$ cat src/rtl/motor_pkg.sv
// Shared definitions for the motor PWM scheduler.
//   SPEED_W      width of one channel's speed word
//   state_e      scheduler state encoding (also driven onto the o_state port)
//   clamp_speed  saturates a 17-bit value into [lo, hi] and returns a speed word
package motor_pkg;

   localparam int unsigned SPEED_W = 16;

   typedef enum logic [1:0] {
      StIdle   = 2'b00,
      StArming = 2'b01,
      StRun    = 2'b10,
      StFault  = 2'b11
   } state_e;

   function automatic logic [SPEED_W-1:0] clamp_speed(input logic [SPEED_W:0] val,
                                                      input logic [SPEED_W:0] lo,
                                                      input logic [SPEED_W:0] hi);
      logic [SPEED_W:0] w_res;
      if (val < lo) begin
         w_res = lo;
      end else if (val > hi) begin
         w_res = hi;
      end else begin
         w_res = val;
      end
      return w_res[SPEED_W-1:0];
   endfunction

endpackage

$ cat src/rtl/motor_slew_step.sv
// One channel's rate-limited next speed value (purely combinational).
//   i_cur     current speed word
//   i_target  target speed word
//   i_step    largest allowed |change| per update
//   i_min     lower saturation bound
//   i_max     upper saturation bound
//   o_next    next speed word, moved toward the target and saturated into [i_min, i_max]
module motor_slew_step
   import motor_pkg::*;
(
   input  logic [SPEED_W-1:0] i_cur,
   input  logic [SPEED_W-1:0] i_target,
   input  logic [SPEED_W:0]   i_step,
   input  logic [SPEED_W:0]   i_min,
   input  logic [SPEED_W:0]   i_max,
   output logic [SPEED_W-1:0] o_next
);

   logic [SPEED_W:0] w_cur;
   logic [SPEED_W:0] w_tgt;
   logic [SPEED_W:0] w_diff;
   logic [SPEED_W:0] w_sum;

   // 17-bit arithmetic so cur + step can never wrap before saturation.
   always_comb begin
      w_cur  = {1'b0, i_cur};
      w_tgt  = {1'b0, i_target};
      w_diff = '0;
      w_sum  = w_cur;
      if (w_tgt > w_cur) begin
         w_diff = w_tgt - w_cur;
         w_sum  = w_cur + ((w_diff < i_step) ? w_diff : i_step);
      end else if (w_tgt < w_cur) begin
         w_diff = w_cur - w_tgt;
         w_sum  = w_cur - ((w_diff < i_step) ? w_diff : i_step);
      end
      o_next = clamp_speed(w_sum, i_min, i_max);
   end

endmodule

$ cat src/rtl/motor_pwm_sched.sv
// Quadcopter motor PWM scheduler: arming sequence, slew-limited speed updates on a fixed
// update tick, and a command-loss failsafe.
//   clk, rst_n     clock, asynchronous active-low reset
//   i_arm_req      level; leave IDLE for ARMING
//   i_disarm_req   level; return to IDLE from any state (wins over arm)
//   i_cmd_valid    speed command valid; accepted only while o_cmd_ready
//   o_cmd_ready    high in RUN
//   i_cmd_speed    target speeds, motor i in bits [16*i+15:16*i]
//   o_speed_out    registered speed words, updated only on a tick
//   o_speed_oe     one-cycle load strobe coincident with each speed_out update
//   o_state        00 IDLE, 01 ARMING, 10 RUN, 11 FAULT
//   o_fault        high while in FAULT
module motor_pwm_sched
   import motor_pkg::*;
#(
   parameter int unsigned NUM_MOTORS    = 4,
   parameter int unsigned MIN_SPEED     = 256,
   parameter int unsigned MAX_SPEED     = 65535,
   parameter int unsigned UPDATE_PERIOD = 65536,
   parameter int unsigned ARM_TICKS     = 50,
   parameter int unsigned SLEW_STEP     = 512,
   parameter int unsigned TIMEOUT_TICKS = 20
) (
   input  logic                          clk,
   input  logic                          rst_n,
   input  logic                          i_arm_req,
   input  logic                          i_disarm_req,
   input  logic                          i_cmd_valid,
   output logic                          o_cmd_ready,
   input  logic [SPEED_W*NUM_MOTORS-1:0] i_cmd_speed,
   output logic [SPEED_W*NUM_MOTORS-1:0] o_speed_out,
   output logic                          o_speed_oe,
   output logic [1:0]                    o_state,
   output logic                          o_fault
);

   localparam int unsigned CNT_W = $clog2(UPDATE_PERIOD);
   localparam int unsigned ARM_W = $clog2(ARM_TICKS + 1);
   localparam int unsigned TO_W  = $clog2(TIMEOUT_TICKS + 1);

   localparam logic [CNT_W-1:0]   TICK_LAST = CNT_W'(UPDATE_PERIOD - 1);
   localparam logic [ARM_W-1:0]   ARM_LAST  = ARM_W'(ARM_TICKS);
   localparam logic [TO_W-1:0]    TO_LAST   = TO_W'(TIMEOUT_TICKS);
   localparam logic [SPEED_W:0]   MIN_17    = (SPEED_W + 1)'(MIN_SPEED);
   localparam logic [SPEED_W:0]   MAX_17    = (SPEED_W + 1)'(MAX_SPEED);
   localparam logic [SPEED_W:0]   STEP_17   = (SPEED_W + 1)'(SLEW_STEP);
   localparam logic [SPEED_W-1:0] MIN_16    = SPEED_W'(MIN_SPEED);

   state_e                              r_state, w_state_d;
   logic [CNT_W-1:0]                    r_tick_cnt;
   logic [ARM_W-1:0]                    r_arm_cnt, w_arm_cnt_d, w_arm_inc;
   logic [TO_W-1:0]                     r_to_cnt, w_to_cnt_d, w_to_inc;
   logic [NUM_MOTORS-1:0][SPEED_W-1:0]  r_target, w_target_d;
   logic [NUM_MOTORS-1:0][SPEED_W-1:0]  r_speed, w_speed_d;
   logic [NUM_MOTORS-1:0][SPEED_W-1:0]  w_slew;
   logic                                r_speed_oe;
   logic                                w_tick;
   logic                                w_accept;

   // Free-running update tick; never resynchronised to the FSM.
   assign w_tick = (r_tick_cnt == TICK_LAST);

   always_ff @(posedge clk or negedge rst_n) begin
      if (!rst_n) begin
         r_tick_cnt <= '0;
      end else begin
         r_tick_cnt <= w_tick ? '0 : r_tick_cnt + CNT_W'(1);
      end
   end

   for (genvar g = 0; g < int'(NUM_MOTORS); g++) begin : g_slew
      motor_slew_step u_slew (
         .i_cur    (r_speed[g]),
         .i_target (r_target[g]),
         .i_step   (STEP_17),
         .i_min    (MIN_17),
         .i_max    (MAX_17),
         .o_next   (w_slew[g])
      );
   end

   assign w_accept  = i_cmd_valid && (r_state == StRun);
   assign w_arm_inc = r_arm_cnt + ARM_W'(1);
   assign w_to_inc  = r_to_cnt + TO_W'(1);

   always_comb begin
      w_state_d   = r_state;
      w_arm_cnt_d = r_arm_cnt;
      w_to_cnt_d  = r_to_cnt;
      w_target_d  = r_target;
      w_speed_d   = r_speed;
      if (i_disarm_req) begin
         w_state_d   = StIdle;
         w_arm_cnt_d = '0;
         w_to_cnt_d  = '0;
         w_target_d  = '0;
         if (w_tick) w_speed_d = '0;
      end else begin
         unique case (r_state)
            StIdle: begin
               if (w_tick) w_speed_d = '0;
               if (i_arm_req) begin
                  w_state_d   = StArming;
                  w_arm_cnt_d = '0;
               end
            end
            StArming: begin
               if (w_tick) begin
                  for (int i = 0; i < int'(NUM_MOTORS); i++) w_speed_d[i] = MIN_16;
                  w_arm_cnt_d = w_arm_inc;
                  if (w_arm_inc == ARM_LAST) begin
                     w_state_d  = StRun;
                     w_to_cnt_d = '0;
                     for (int i = 0; i < int'(NUM_MOTORS); i++) w_target_d[i] = MIN_16;
                  end
               end
            end
            StRun: begin
               // The tick slews toward the target held before any same-cycle accept.
               if (w_tick) w_speed_d = w_slew;
               if (w_accept) begin
                  w_to_cnt_d = '0;
                  for (int i = 0; i < int'(NUM_MOTORS); i++) begin
                     w_target_d[i] = clamp_speed({1'b0, i_cmd_speed[SPEED_W*i +: SPEED_W]},
                                                 MIN_17, MAX_17);
                  end
               end else if (w_tick) begin
                  w_to_cnt_d = w_to_inc;
                  if (w_to_inc == TO_LAST) w_state_d = StFault;
               end
            end
            StFault: begin
               if (w_tick) w_speed_d = '0;
            end
            default: w_state_d = StIdle;
         endcase
      end
   end

   always_ff @(posedge clk or negedge rst_n) begin
      if (!rst_n) begin
         r_state    <= StIdle;
         r_arm_cnt  <= '0;
         r_to_cnt   <= '0;
         r_target   <= '0;
         r_speed    <= '0;
         r_speed_oe <= 1'b0;
      end else begin
         r_state    <= w_state_d;
         r_arm_cnt  <= w_arm_cnt_d;
         r_to_cnt   <= w_to_cnt_d;
         r_target   <= w_target_d;
         r_speed    <= w_speed_d;
         r_speed_oe <= w_tick;
      end
   end

   assign o_speed_out = r_speed;
   assign o_speed_oe  = r_speed_oe;
   assign o_state     = r_state;
   assign o_fault     = (r_state == StFault);
   assign o_cmd_ready = (r_state == StRun);

endmodule

$ cat config.mk
export PLATFORM = asap7
export DESIGN_NAME = motor_pwm_sched
export DESIGN_NICKNAME = d
export VERILOG_FILES = /design/src/rtl/motor_pkg.sv /design/src/rtl/motor_slew_step.sv /design/src/rtl/motor_pwm_sched.sv
export SDC_FILE = /design/constraint.sdc
export NUM_CORES = 1
export LEC_CHECK = 0
export BUFFER_PORTS_ARGS = -buffer_cell BUFx2_ASAP7_75t_R
export CAP_MARGIN = 10
export CORE_ASPECT_RATIO = 0.5
export CORE_MARGIN = 1
export CORE_UTILIZATION = 44
export CORNER = TC
export DETAILED_ROUTE_END_ITERATION = 8
export PLACE_DENSITY = 0.67
export SLEW_MARGIN = 20
export SYNTH_ARGS = -nofsm -noshare
export SYNTH_HDL_FRONTEND = slang
export SYNTH_HIERARCHICAL = 1
export SYNTH_MINIMUM_KEEP_SIZE = 0
export SYNTH_SLANG_ARGS = --single-unit
$ cat constraint.sdc
# times in ps, capacitances in fF
create_clock -name clk -period 2510 [get_ports clk]
set_input_delay 125.5 -clock clk [delete_from_list [all_inputs] [get_ports clk]]
set_output_delay 125.5 -clock clk [all_outputs]
set_load 5 [all_outputs]
# Word level (Yosys, flattened, before mapping)

Cells that the tools add are included.

Flip-flop bits (word level): 158
Output and inout port bits: 69
Logic and storage cells: 142

Add/subtract/negate cells: 19
$lt $le $gt $ge: 28
Equal/unequal tests: 14
Mux-type cells: 57
Reductions and logical operators: 11

Operator list:

| kind                                                                               | number |
|---|---|
| 64-bit two-way mux                                                                 | 8 |
| 17-bit two-way mux                                                                 | 16 |
| 16-bit two-way mux                                                                 | 13 |
| 64-bit case mux with 3 select lines                                                | 1 |
| 17-bit by 10-bit < comparator with 1-bit output (second input constant)            | 8 |
| 16-bit by 16-bit subtractor with 17-bit output                                     | 8 |
| 64-bit case mux with 2 select lines                                                | 1 |
| 16-bit by 17-bit adder with 17-bit output                                          | 4 |
| 17-bit by 16-bit greater-than comparator with 1-bit output (second input constant) | 4 |
| 17-bit by 9-bit < comparator with 1-bit output (second input constant)             | 4 |
| 16-bit by 17-bit subtractor with 17-bit output                                     | 4 |
| 16-bit greater-than comparator                                                     | 4 |
| 16-bit < comparator                                                                | 4 |
| 16-bit by 9-bit < comparator with 1-bit output (second input constant)             | 4 |
| 5-bit two-way mux                                                                  | 5 |
| 6-bit two-way mux                                                                  | 3 |
| 16-bit by 1-bit adder with 16-bit output (second input constant)                   | 1 |
| 16-bit == test (second input constant)                                             | 1 |
| 2-bit two-way mux                                                                  | 7 |
| 3-bit inequality test (second input constant)                                      | 4 |
| 6-bit case mux with 2 select lines                                                 | 1 |
| 5-bit case mux with 2 select lines                                                 | 1 |
| 3-bit by 2-bit inequality test with 1-bit output (second input constant)           | 3 |
| 4-bit AND reduction                                                                | 2 |
| other kinds (16)                                                                   | 18 |

# Logic depth before layout (Yosys ltp)

Gate-level depths: netlist of the first run.

Depth in word-level cells: 12
Mapped depth: 37
Depth with buffers taken out: 34

# Cells and area by module

The synthesis of the first run kept the hierarchy.

By module, submodules not included:

| module                                  | instances | cells an instance | area an instance (µm²) | sequential area each (µm²) |
|---|---|---|---|---|
| motor_slew_step at g_slew[0].u_slew ... | 3         | 1219              | 133.290                | 0.000 |
| motor_slew_step at g_slew[3].u_slew     | 1         | 1191              | 131.745                | 0.000 |
| motor_pwm_sched                         | 1         | 800               | 111.581                | 59.895 |

# Worst setup path after synthesis of the first run

Ideal clock, no wire load.

Path type: register to register
Start: reg r_speed (netlist bit o_speed_out[16])
End: reg r_speed (netlist bit o_speed_out[24])
Setup time: 8.6 ps
Arrival: 1138.7 ps
Path slack: 1362.7 ps
Cell stages (with the launch flop): 37
Clock period less this slack: 1147.3 ps
Cells stage by stage: DFFASRHQNx1 > INVx1 > BUFx2 > INVx1 > AND2x2 > FAx1 > MAJx2 > OA211x2 > OA21x2 > OA211x2 > AND2x2 > AO221x1 > AO221x1 > OAI21x1 > BUFx3 > AND2x4 > AO21x1 > FAx1 > MAJx2 > AO221x1 > OA21x2 > AND5x1 > OA211x2 > OA211x2 > OR4x1 > OA22x2 > AO21x1 > OA211x2 > OR3x1 > OA21x2 > MAJx2 > AO21x2 > BUFx4f > AO21x1 > AO21x1 > OR2x2 > OA21x2

RTL lines:

| item                   | line                   | text |
|---|---|---|
| start, declared        | motor_pwm_sched.sv:54  | `logic [NUM_MOTORS-1:0][SPEED_W-1:0] r_speed, w_speed_d;` |
| start signal, assigned | motor_pwm_sched.sv:153 | `r_speed <= w_speed_d;` |

==> results of run 1 <==
[through the flow]
stage	power, mW	hold slack [ps]
finish	0.918	50.1
global route	0.952	46.6
CTS	0.908	56.5
detailed placement	0.787	56.8
global placement	0.786	56.2
floorplan	0.744	54.8
[cell families after synthesis]
kind of cell               Yosys count
and+or+nand+nor                   2264
AOI/OAI and AO/OA                 1854
buffers and inverters              802
xor gates and xnor gates           366
adders and majority gates          202
DFF                                158
other                                2
[area by class of cell]
cell class	count	area, um^2
Sequential cell	158	59.9
Clock inverter	14	3.63
Timing Repair Buffer	171	13.8
Tap cell	299	8.72
Multi-Input combinational cell	4686	533
Fill cell	7920	760
Inverter	486	21.4
Clock buffer	18	7.52
Tie cell	813	35.6
[state kept, by name (all words and copies together), names as in the netlist]
name,cells
o_speed_oe,1
o_state,2
r_tick_cnt,16
r_to_cnt,5
o_speed_out,64
r_target,64
r_arm_cnt,6
[cells in the final DEF, fill, tap and decap left out, types with 38 or more instances in the layout]
cell	Yosys	final
TIEHIx1	1	373
OR3x1	243	243
NAND2x1	338	338
XNOR2x2	287	287
NAND3x1	58	58
NOR2x1	182	182
BUFx2	204	136
INVx1	474	474
OAI21x1	191	191
AND3x1	388	388
OA21x2	227	227
TIELOx1	1	440
XOR2x2	62	62
OA31x2	56	56
OA22x2	38	38
AOI211x1	49	49
AO31x2	86	86
AND2x2	464	464
MAJx2	190	190
AO21x1	547	547
DFFASRHQNx1	158	158
OR2x2	169	169
AO221x1	74	73
AOI221x1	70	70
AND4x1	134	134
OA211x2	134	134
OR5x1	45	45
NOR3x1	62	62
AO22x1	55	55
OR4x1	129	129
AOI21x1	117	117
AO32x1	51	51
[worst paths after layout]
check	from	end	slack (ps)	depth (start not counted)
worst max-delay path	o_speed_out[50]	o_speed_out[48]	1205	27
worst min-delay path	rst_n	o_speed_out[20]	50	1
min in group clk	r_target[8]	r_target[8]	57	1
max in group asynchronous	rst_n	r_target[11]	2281	3
worst min register to register	r_target[8]	r_target[8]	57	1
worst max register to register	o_speed_out[50]	o_speed_out[48]	1205	27
[Yosys cell counts (36+ instances only)]
cell type    count  area (um^2)
OR2x2          169         14.8
OAI21x1        191         22.3
NOR2x1         182         15.9
AO32x1          51         5.95
BUFx3           59         5.16
OA211x2        134         15.6
INVx1          474         20.7
AO211x2         36         8.40
NOR3x1          62         9.94
OAI22x1         36         5.25
XOR2x2          62         9.94
DFFASRHQNx1    158         59.9
AOI221x1        70         14.3
AND4x1         134         13.7
AND2x2         464         40.6
AND3x1         388         33.9
AO31x2          86         20.1
AO221x1         74         10.8
XNOR2x2        287         46.0
NAND3x1         58         9.30
AO22x1          55         7.22
OR3x1          243         21.3
OR4x1          129         13.2
MAJx2          190         24.9
NAND2x1        338         29.6
AOI211x1        49         8.57
AOI21x1        117         13.6
OA31x2          56         12.2
OA22x2          38         5.54
BUFx2          204         14.9
OR5x1           45         5.25
AO21x1         547         47.9
OA21x2         227         23.2
[power groups by stage]
stage | Clock (mW) | Sequential (mW) | Combinational [mW]
final | 0.119 | 0.0447 | 0.755
after global routing | 0.123 | 0.0447 | 0.784
after CTS | 0.120 | 0.0447 | 0.743
after detailed placement | 0 | 0.0457 | 0.742
after global placement | 0 | 0.0457 | 0.740
after floorplan | 0 | 0.0454 | 0.699
[worst reg2reg max path: stages (launching register included)]
cell,delay (ps)
DFFASRHQNx1,56
INVx1,74
INVx1,78
MAJx2,53
OA211x2,36
OA21x2,31
OR2x2,70
NAND2x1,120
MAJx2,58
OA21x2,55
AND2x2,54
AO21x1,29
FAx1,41
INVx1,39
AOI21x1,26
OA21x2,32
OA21x2,34
OR4x1,40
OA211x2,39
AND2x2,29
XNOR2x2,31
OR4x1,42
OR4x1,40
OA211x2,71
NOR2x1,39
OA31x2,31
AND3x1,23
AO21x1,17
[layer usage]
metal  global-route usage  part of all wire  wire length, um  vias up
M1                      -                 -                -    21219
M2                  0.303              0.40             6820    30655
M3                  0.248              0.48             8250     3273
M4                 0.0262              0.11             1830      229
M5                 0.0120             0.014              237        0
M6                      0                 0                0        0
M7                      0                 0                0        -
==> metrics.yaml, run 1 <==
intPower_uw: 451
grt_pass1_vias: 46206
synth_seq_cells: 158
finalNonFillerCells: 6645
die_area_mm2: 0.00163
min_period_ps: 1305
root_buffer: "BUFx16f"
synth_comb_area_leader: "compound AO/OA/AOI/OAI gates"
port_buffers: 137
cts_sinks: 158
dp.cells: 6611
fin_tns_setup_ps: 0
cts_tree: "done"
path_clk_slew_ps: 20
postCtsSetupRepairBufs: 0
rows: 99
synthDistinctLibCells: 60
fin_skew_ps: 9.43
p_leak_nw: 580
cp-start-kind: "flip-flop"
rsz0062_at_grt: "false"
fin_ws_ps: 1205
worstPathArrival_ps: 1359
post-route-util: 0.474
synth_xor_area_frac: 0.0916
min_period_over_period: 0.520
crit_top_cell: "OA21x2"
area_growth_pct: 6.29
cap_violations: 0
clk_latency_ps: 75
pwr-share-seq: 0.049
vias_per_cell: 8.33
post-place-ws_ps: 1232
crit_required_ps: 2565
syn-cell-area_um2: 643
worst_pin_slew_ps: 237
path_class: "flip-flop to flip-flop"
cpLargestDelayFamily: "simple AND/OR/NAND/NOR gates"
hold_viol: 0
synth_area_per_cell_um2: 0.114
ys.flop_type: "DFFASRHQNx1"
ctsHtreeMaxLevel: 4
synth-simple-area-share: 0.333
critPathMaxStageDelay_ps: 113
detail-route-antenna-nets: 0
grt_usage: 0.122
p_sw_uw: 466
final_layout_size_suffix_gt1_frac: 0.323
grt_max_degree: 95
die_w_um: 56.1
fin_area_um2: 684
cts_buffer_depth: 2
ys_seq_area_frac: 0.0931
initial_core_util: 0.446
routed_wl_mm: 17.1
comb_power_share: 0.822
critPathCaptureType: "flip-flop"
gr-total-overflow: 0
vias: 55376
maxSlewViolCount: 0
clkPwrFrac: 0.129
setup_violations: 0
postPlaceCellArea_um2: 672
antenna_cells_inserted: 0
yosys_warnings: 36
ir_worst_vdd_mv: 0.746
drtPass1Iterations: 5
place_congestion: 0.609
synth_adder_area_share: 0.0426
pin_count: 138
wl_per_cell_um: 2.58
hpwl_mm: 13.5
synth_compound_area_frac: 0.362
p_per_area_mw_per_mm2: 1340
min_path_type: "input pin to async pin"
drc: 0
fin_nets: 6414
die_y_um: 29.0
crit_fanout: 26
cts_made_buffers: 17
status: "complete, no violations"
async_flop_share: 1.00
drtIter0Drc: 1228
syn_inst: 5648
crit_path_top_delay_cell: "NAND2x1"
max_clock_freq_ghz: 0.766
power.share.switching: 0.508
slew_headroom: 0.259
crit_buf_inv: 3
grt_pass1_wl_mm: 25.5
coreArea_mm2: 0.00144
postCtsHoldBufs: 0
cts_resized: 0
(Power assumes the default switching activity.)
==> inputs of run 2 (changes only) <==
==> constraint.sdc (replaced) <==
# times in ps, capacitances in fF
create_clock -name clk -period 1260 [get_ports clk]
set_input_delay 63 -clock clk [delete_from_list [all_inputs] [get_ports clk]]
set_output_delay 63 -clock clk [all_outputs]
set_load 5 [all_outputs]
==> run 2 against run 1 <==
Compared with the run above: global-route usage grew 0.34 points; total power grew 100%; maximum frequency grew 7.4%; clock skew grew 0.27 ps; count of clock-buffer cells in the layout grew 12; combinational power grew 100%; die area is the same; clock power grew 110%; sequential share of layout area is essentially flat; final cell count grew 0.95%; worst setup slack lost 1200 ps; first-iteration DRC count grew 12%.
==> metrics.yaml, run 2 (synthesis results as in run 1) <==
rows: 99
die_area_mm2: 0.00163
path_clk_slew_ps: 12
fin_area_um2: 687
power.share.switching: 0.498
fill_cells: 7995
grt_max_degree: 86
clkPwrFrac: 0.134
rsz0062_at_grt: "false"
ctsHtreeMaxLevel: 4
power_mw: 1.85
crit_path_top_delay_cell: "AND4x1"
detail-route-antenna-nets: 0
p_leak_nw: 592
drc: 0
drtPass1Iterations: 5
cts_sinks: 158
drtIter0Drc: 1375
port_buffers: 137
fin_hold_ws_ps: 12.3
crit_required_ps: 1327
max_clock_freq_ghz: 0.823
cts_resized: 0
vias: 56161
p_per_area_mw_per_mm2: 2690
gr-total-overflow: 0
final_common_cell: "AO21x1"
initial_core_util: 0.446
slew_headroom: 0.307
min_period_ps: 1215
coreArea_mm2: 0.00144
fin_tns_setup_ps: 0
critPathMaxStageDelay_ps: 70
mostFrequentLayoutCells: "AO21x1, INVx1, AND2x2"
cap_violations: 0
maxSlewViolCount: 0
postCtsHoldBufs: 0
intPower_uw: 927
ir_worst_vdd_mv: 1.21
critPathCaptureType: "flip-flop"
antenna_cells_inserted: 0
hpwl_mm: 14.2
fin_skew_ps: 9.70
die_y_um: 29.0
setup_violations: 0
fin_nets: 6484
cts_buffer_depth: 3
path_class: "flip-flop to flip-flop"
cts_made_buffers: 25
grt_usage: 0.125
min_period_over_period: 0.964
die_w_um: 56.1
min_path_type: "input pin to async pin"
hold_viol: 0
routed_wl_mm: 17.7
pin_count: 138
postPlaceCellArea_um2: 678
wl_per_cell_um: 2.64
place_congestion: 0.618
comb_power_share: 0.818
final_layout_size_suffix_gt1_frac: 0.330
m3_length_mm: 8.51
clk_latency_ps: 80
cts_tree: "done"
root_buffer: "BUFx16f"
worst_pin_slew_ps: 222
grt_pass1_wl_mm: 26.2
crit_top_cell: "AO21x1"
drt-m2-wl_mm: 6.89
grt_pass1_vias: 46480
area_growth_pct: 6.88
p_sw_uw: 922
status: "complete, no violations"
fin_ws_ps: 45.0
pwr-share-seq: 0.048
cp-start-kind: "flip-flop"
worstPathArrival_ps: 1282
postCtsSetupRepairBufs: 0
wl_m4_mm: 2.00
crit_fanout: 17
post-place-ws_ps: 73.4
vias_per_cell: 8.37
## run 2: power by group through the flow
stage | Sequential, mW | Combinational (mW) | Clock [mW]
after detailed placement | 0.0910 | 1.49 | 0
after CTS | 0.0892 | 1.49 | 0.250
final | 0.0892 | 1.51 | 0.247
after floorplan | 0.0905 | 1.39 | 0
after global routing | 0.0892 | 1.57 | 0.255
after global placement | 0.0909 | 1.48 | 0
## run 2: critical path, delay by kind of cell, from the launching register on
| kind | cells | cell delay [ps] |
|---|---|---|
| AOI/OAI and AO/OA | 15 | 470 |
| xor gates and xnor gates | 1 | 49 |
| adders and majority gates | 3 | 134 |
| buffers and inverters | 1 | 35 |
| DFF | 1 | 64 |
| and+or+nand+nor | 10 | 434 |
## run 2: metal layers
| metal | GRT usage | vias up | part of all wire |
|---|---|---|---|
| M6 | 0 | 0 | 0.00034 |
| M5 | 0.0125 | 6 | 0.017 |
| M7 | 0 | - | 0 |
| M2 | 0.312 | 31076 | 0.39 |
| M3 | 0.256 | 3442 | 0.48 |
| M1 | - | 21356 | - |
| M4 | 0.0236 | 281 | 0.11 |
## run 2: path summary, 6_finish.rpt
kind	from	end	slack (ps)	depth (start not counted)
max	r_target[8]	o_speed_out[8]	45	30
min	rst_n	o_speed_out[18]	12	1
max reg2reg	r_target[8]	o_speed_out[8]	45	30
min reg2reg	r_target[24]	r_target[24]	56	1
max in group asynchronous	rst_n	r_target[10]	1084	2
min in group clk	i_cmd_speed[18]	r_target[18]	15	3
## run 2: layout make-up
cell class / instances / area [um^2] / area share
clock buffer: 30 / 9.65 / 0.0140
sequential: 158 / 59.9 / 0.0871
tie: 813 / 35.6 / 0.0517
tap: 299 / 8.72 / 0.0127
clock inverter: 3 / 0.233 / 0.000339
inverter: 486 / 21.4 / 0.0312
multi-input combinational: 4686 / 533 / 0.775
timing repair buffer: 233 / 18.8 / 0.0274
## run 2: metrics by stage
stage | cells | utilization
2_1_floorplan | 6459 | -
3_3_place_gp | 6675 | 0.469
3_5_place_dp | 6675 | 0.469
4_1_cts | 6708 | 0.476
5_1_grt | 6708 | 0.476
6_report | 6708 | 0.476
==> inputs of run 3 (changes only) <==
--- a/config.mk
+++ b/config.mk
@@ -12,7 +12,7 @@
 export CORE_UTILIZATION = 44
 export CORNER = TC
 export DETAILED_ROUTE_END_ITERATION = 8
-export PLACE_DENSITY = 0.67
+export PLACE_DENSITY = 0.7
 export SLEW_MARGIN = 20
 export SYNTH_ARGS = -nofsm -noshare
 export SYNTH_HDL_FRONTEND = slang
==> run 3 against run 2 <==
Compared with the run above: clock power down 6%; hold slack better by 5.6 ps; critical path depth unchanged; combinational power about the same; largest cell class unchanged; worst setup slack better by 44 ps; utilization up 0.095 points; global-route usage down 0.40 points; cell area up 0.20%; die area unchanged; count of clock-buffer cells in the layout down 13; maximum frequency up 3.8%.
==> metrics.yaml, run 3 (synthesis results as in run 1) <==
initial_core_util: 0.446
die_y_um: 29.0
clk_latency_ps: 75
status: "complete, no violations"
intPower_uw: 903
finalNonFillerCells: 6712
maxSlewViolCount: 0
place_congestion: 0.642
routed_wl_mm: 17.1
root_buffer: "BUFx16f"
power_mw: 1.83
min_period_over_period: 0.929
worst_pin_slew_ps: 207
dp.cells: 6680
fin_skew_ps: 13.0
max_clock_freq_ghz: 0.854
grt_pass1_vias: 46855
port_buffers: 137
crit_fanout: 16
critPathMaxStageDelay_ps: 69
cap_violations: 0
area_growth_pct: 7.09
gr-total-overflow: 0
cts_sinks: 158
worstPathArrival_ps: 1232
p_sw_uw: 927
pin_count: 138
path_class: "flip-flop to flip-flop"
crit_top_cell: "AO21x1"
crit_required_ps: 1321
rows: 99
ctsHtreeMaxLevel: 4
vias_per_cell: 8.26
fill_cells: 7791
clkPwrFrac: 0.127
drc: 0
comb_power_share: 0.825
final_layout_size_suffix_gt1_frac: 0.330
post-route-util: 0.477
cts_made_buffers: 17
setup_violations: 0
die_w_um: 56.1
cp-start-kind: "flip-flop"
hold_viol: 0
crit_path_top_delay_cell: "AND4x1"
fin_nets: 6481
ir_worst_vdd_mv: 1.12
power.share.switching: 0.506
min_period_ps: 1171
cts_resized: 0
postCtsHoldBufs: 0
grt_max_degree: 73
drtIter0Drc: 1394
postCtsSetupRepairBufs: 0
wl_per_cell_um: 2.54
coreArea_mm2: 0.00144
antenna_cells_inserted: 0
p_per_area_mw_per_mm2: 2660
die_area_mm2: 0.00163
cts_tree: "done"
vias: 55466
slew_headroom: 0.353
path_clk_slew_ps: 16
fin_tns_setup_ps: 0
grt_usage: 0.121
rsz0062_at_grt: "false"
detail-route-antenna-nets: 0
final_common_cell: "AO21x1"
min_path_type: "input pin to async pin"
p_leak_nw: 591
grt_pass1_wl_mm: 25.5
critPathCaptureType: "flip-flop"
fin_hold_ws_ps: 17.9
pwr-share-seq: 0.049
mostFrequentLayoutCells: "AO21x1, INVx1, AND2x2"
hpwl_mm: 13.9
drtPass1Iterations: 6
cts_buffer_depth: 2
run 3: final timing paths:
kind | startpoint | endpoint | slack (ps) | cells after the start
setup reg to reg | o_speed_out[39] | o_speed_out[40] | 89 | 30
hold / removal | rst_n | r_target[16] | 18 | 1
hold reg to reg | r_target[40] | r_target[40] | 57 | 1
min in group clk | i_cmd_speed[7] | r_target[7] | 21 | 3
setup / recovery | o_speed_out[39] | o_speed_out[40] | 89 | 30
max in group asynchronous | rst_n | r_target[15] | 977 | 3
run 3: worst max-delay path: cells and delay by family (launching register included):
kind	cells	cell delay (ps)
AOI/OAI and AO/OA	15	465
xor gates and xnor gates	1	61
adders and majority gates	3	136
buffers and inverters	1	57
DFF	1	55
and+or+nand+nor	10	371
run 3: per-layer routing:
metal  share of wire  wire (um)  global-route usage
M3              0.47       8000               0.241
M2              0.39       6590               0.306
M5             0.018        312              0.0152
M6           0.00029          5                   0
M7                 0          0                   0
M4              0.13       2160              0.0248
run 3: metrics by stage:
stage                     worst slack, ps  area [um^2]
after floorplan                       113          679
after global placement                115          678
after detailed placement              106          678
after CTS                            98.6          689
after global routing                 51.0          689
final                                89.3          689
run 3: power by group through the flow:
stage                     Clock (mW)  Sequential (mW)  Combinational [mW]
after floorplan                    0           0.0905                1.39
after global placement             0           0.0910                1.48
after detailed placement           0           0.0910                1.49
after CTS                      0.234           0.0889                1.49
after global routing           0.239           0.0889                1.57
final                          0.232           0.0889                1.51
run 3: area by class of cell:
type | instances | area (um^2) | area share
Clock buffer | 17 | 7.32 | 0.0106
Clock inverter | 15 | 3.73 | 0.00542
Inverter | 486 | 21.4 | 0.0311
Multi-Input combinational cell | 4686 | 533 | 0.774
Sequential cell | 158 | 59.9 | 0.0870
Tap cell | 299 | 8.72 | 0.0127
Tie cell | 813 | 35.6 | 0.0516
Timing Repair Buffer | 238 | 19.0 | 0.0276
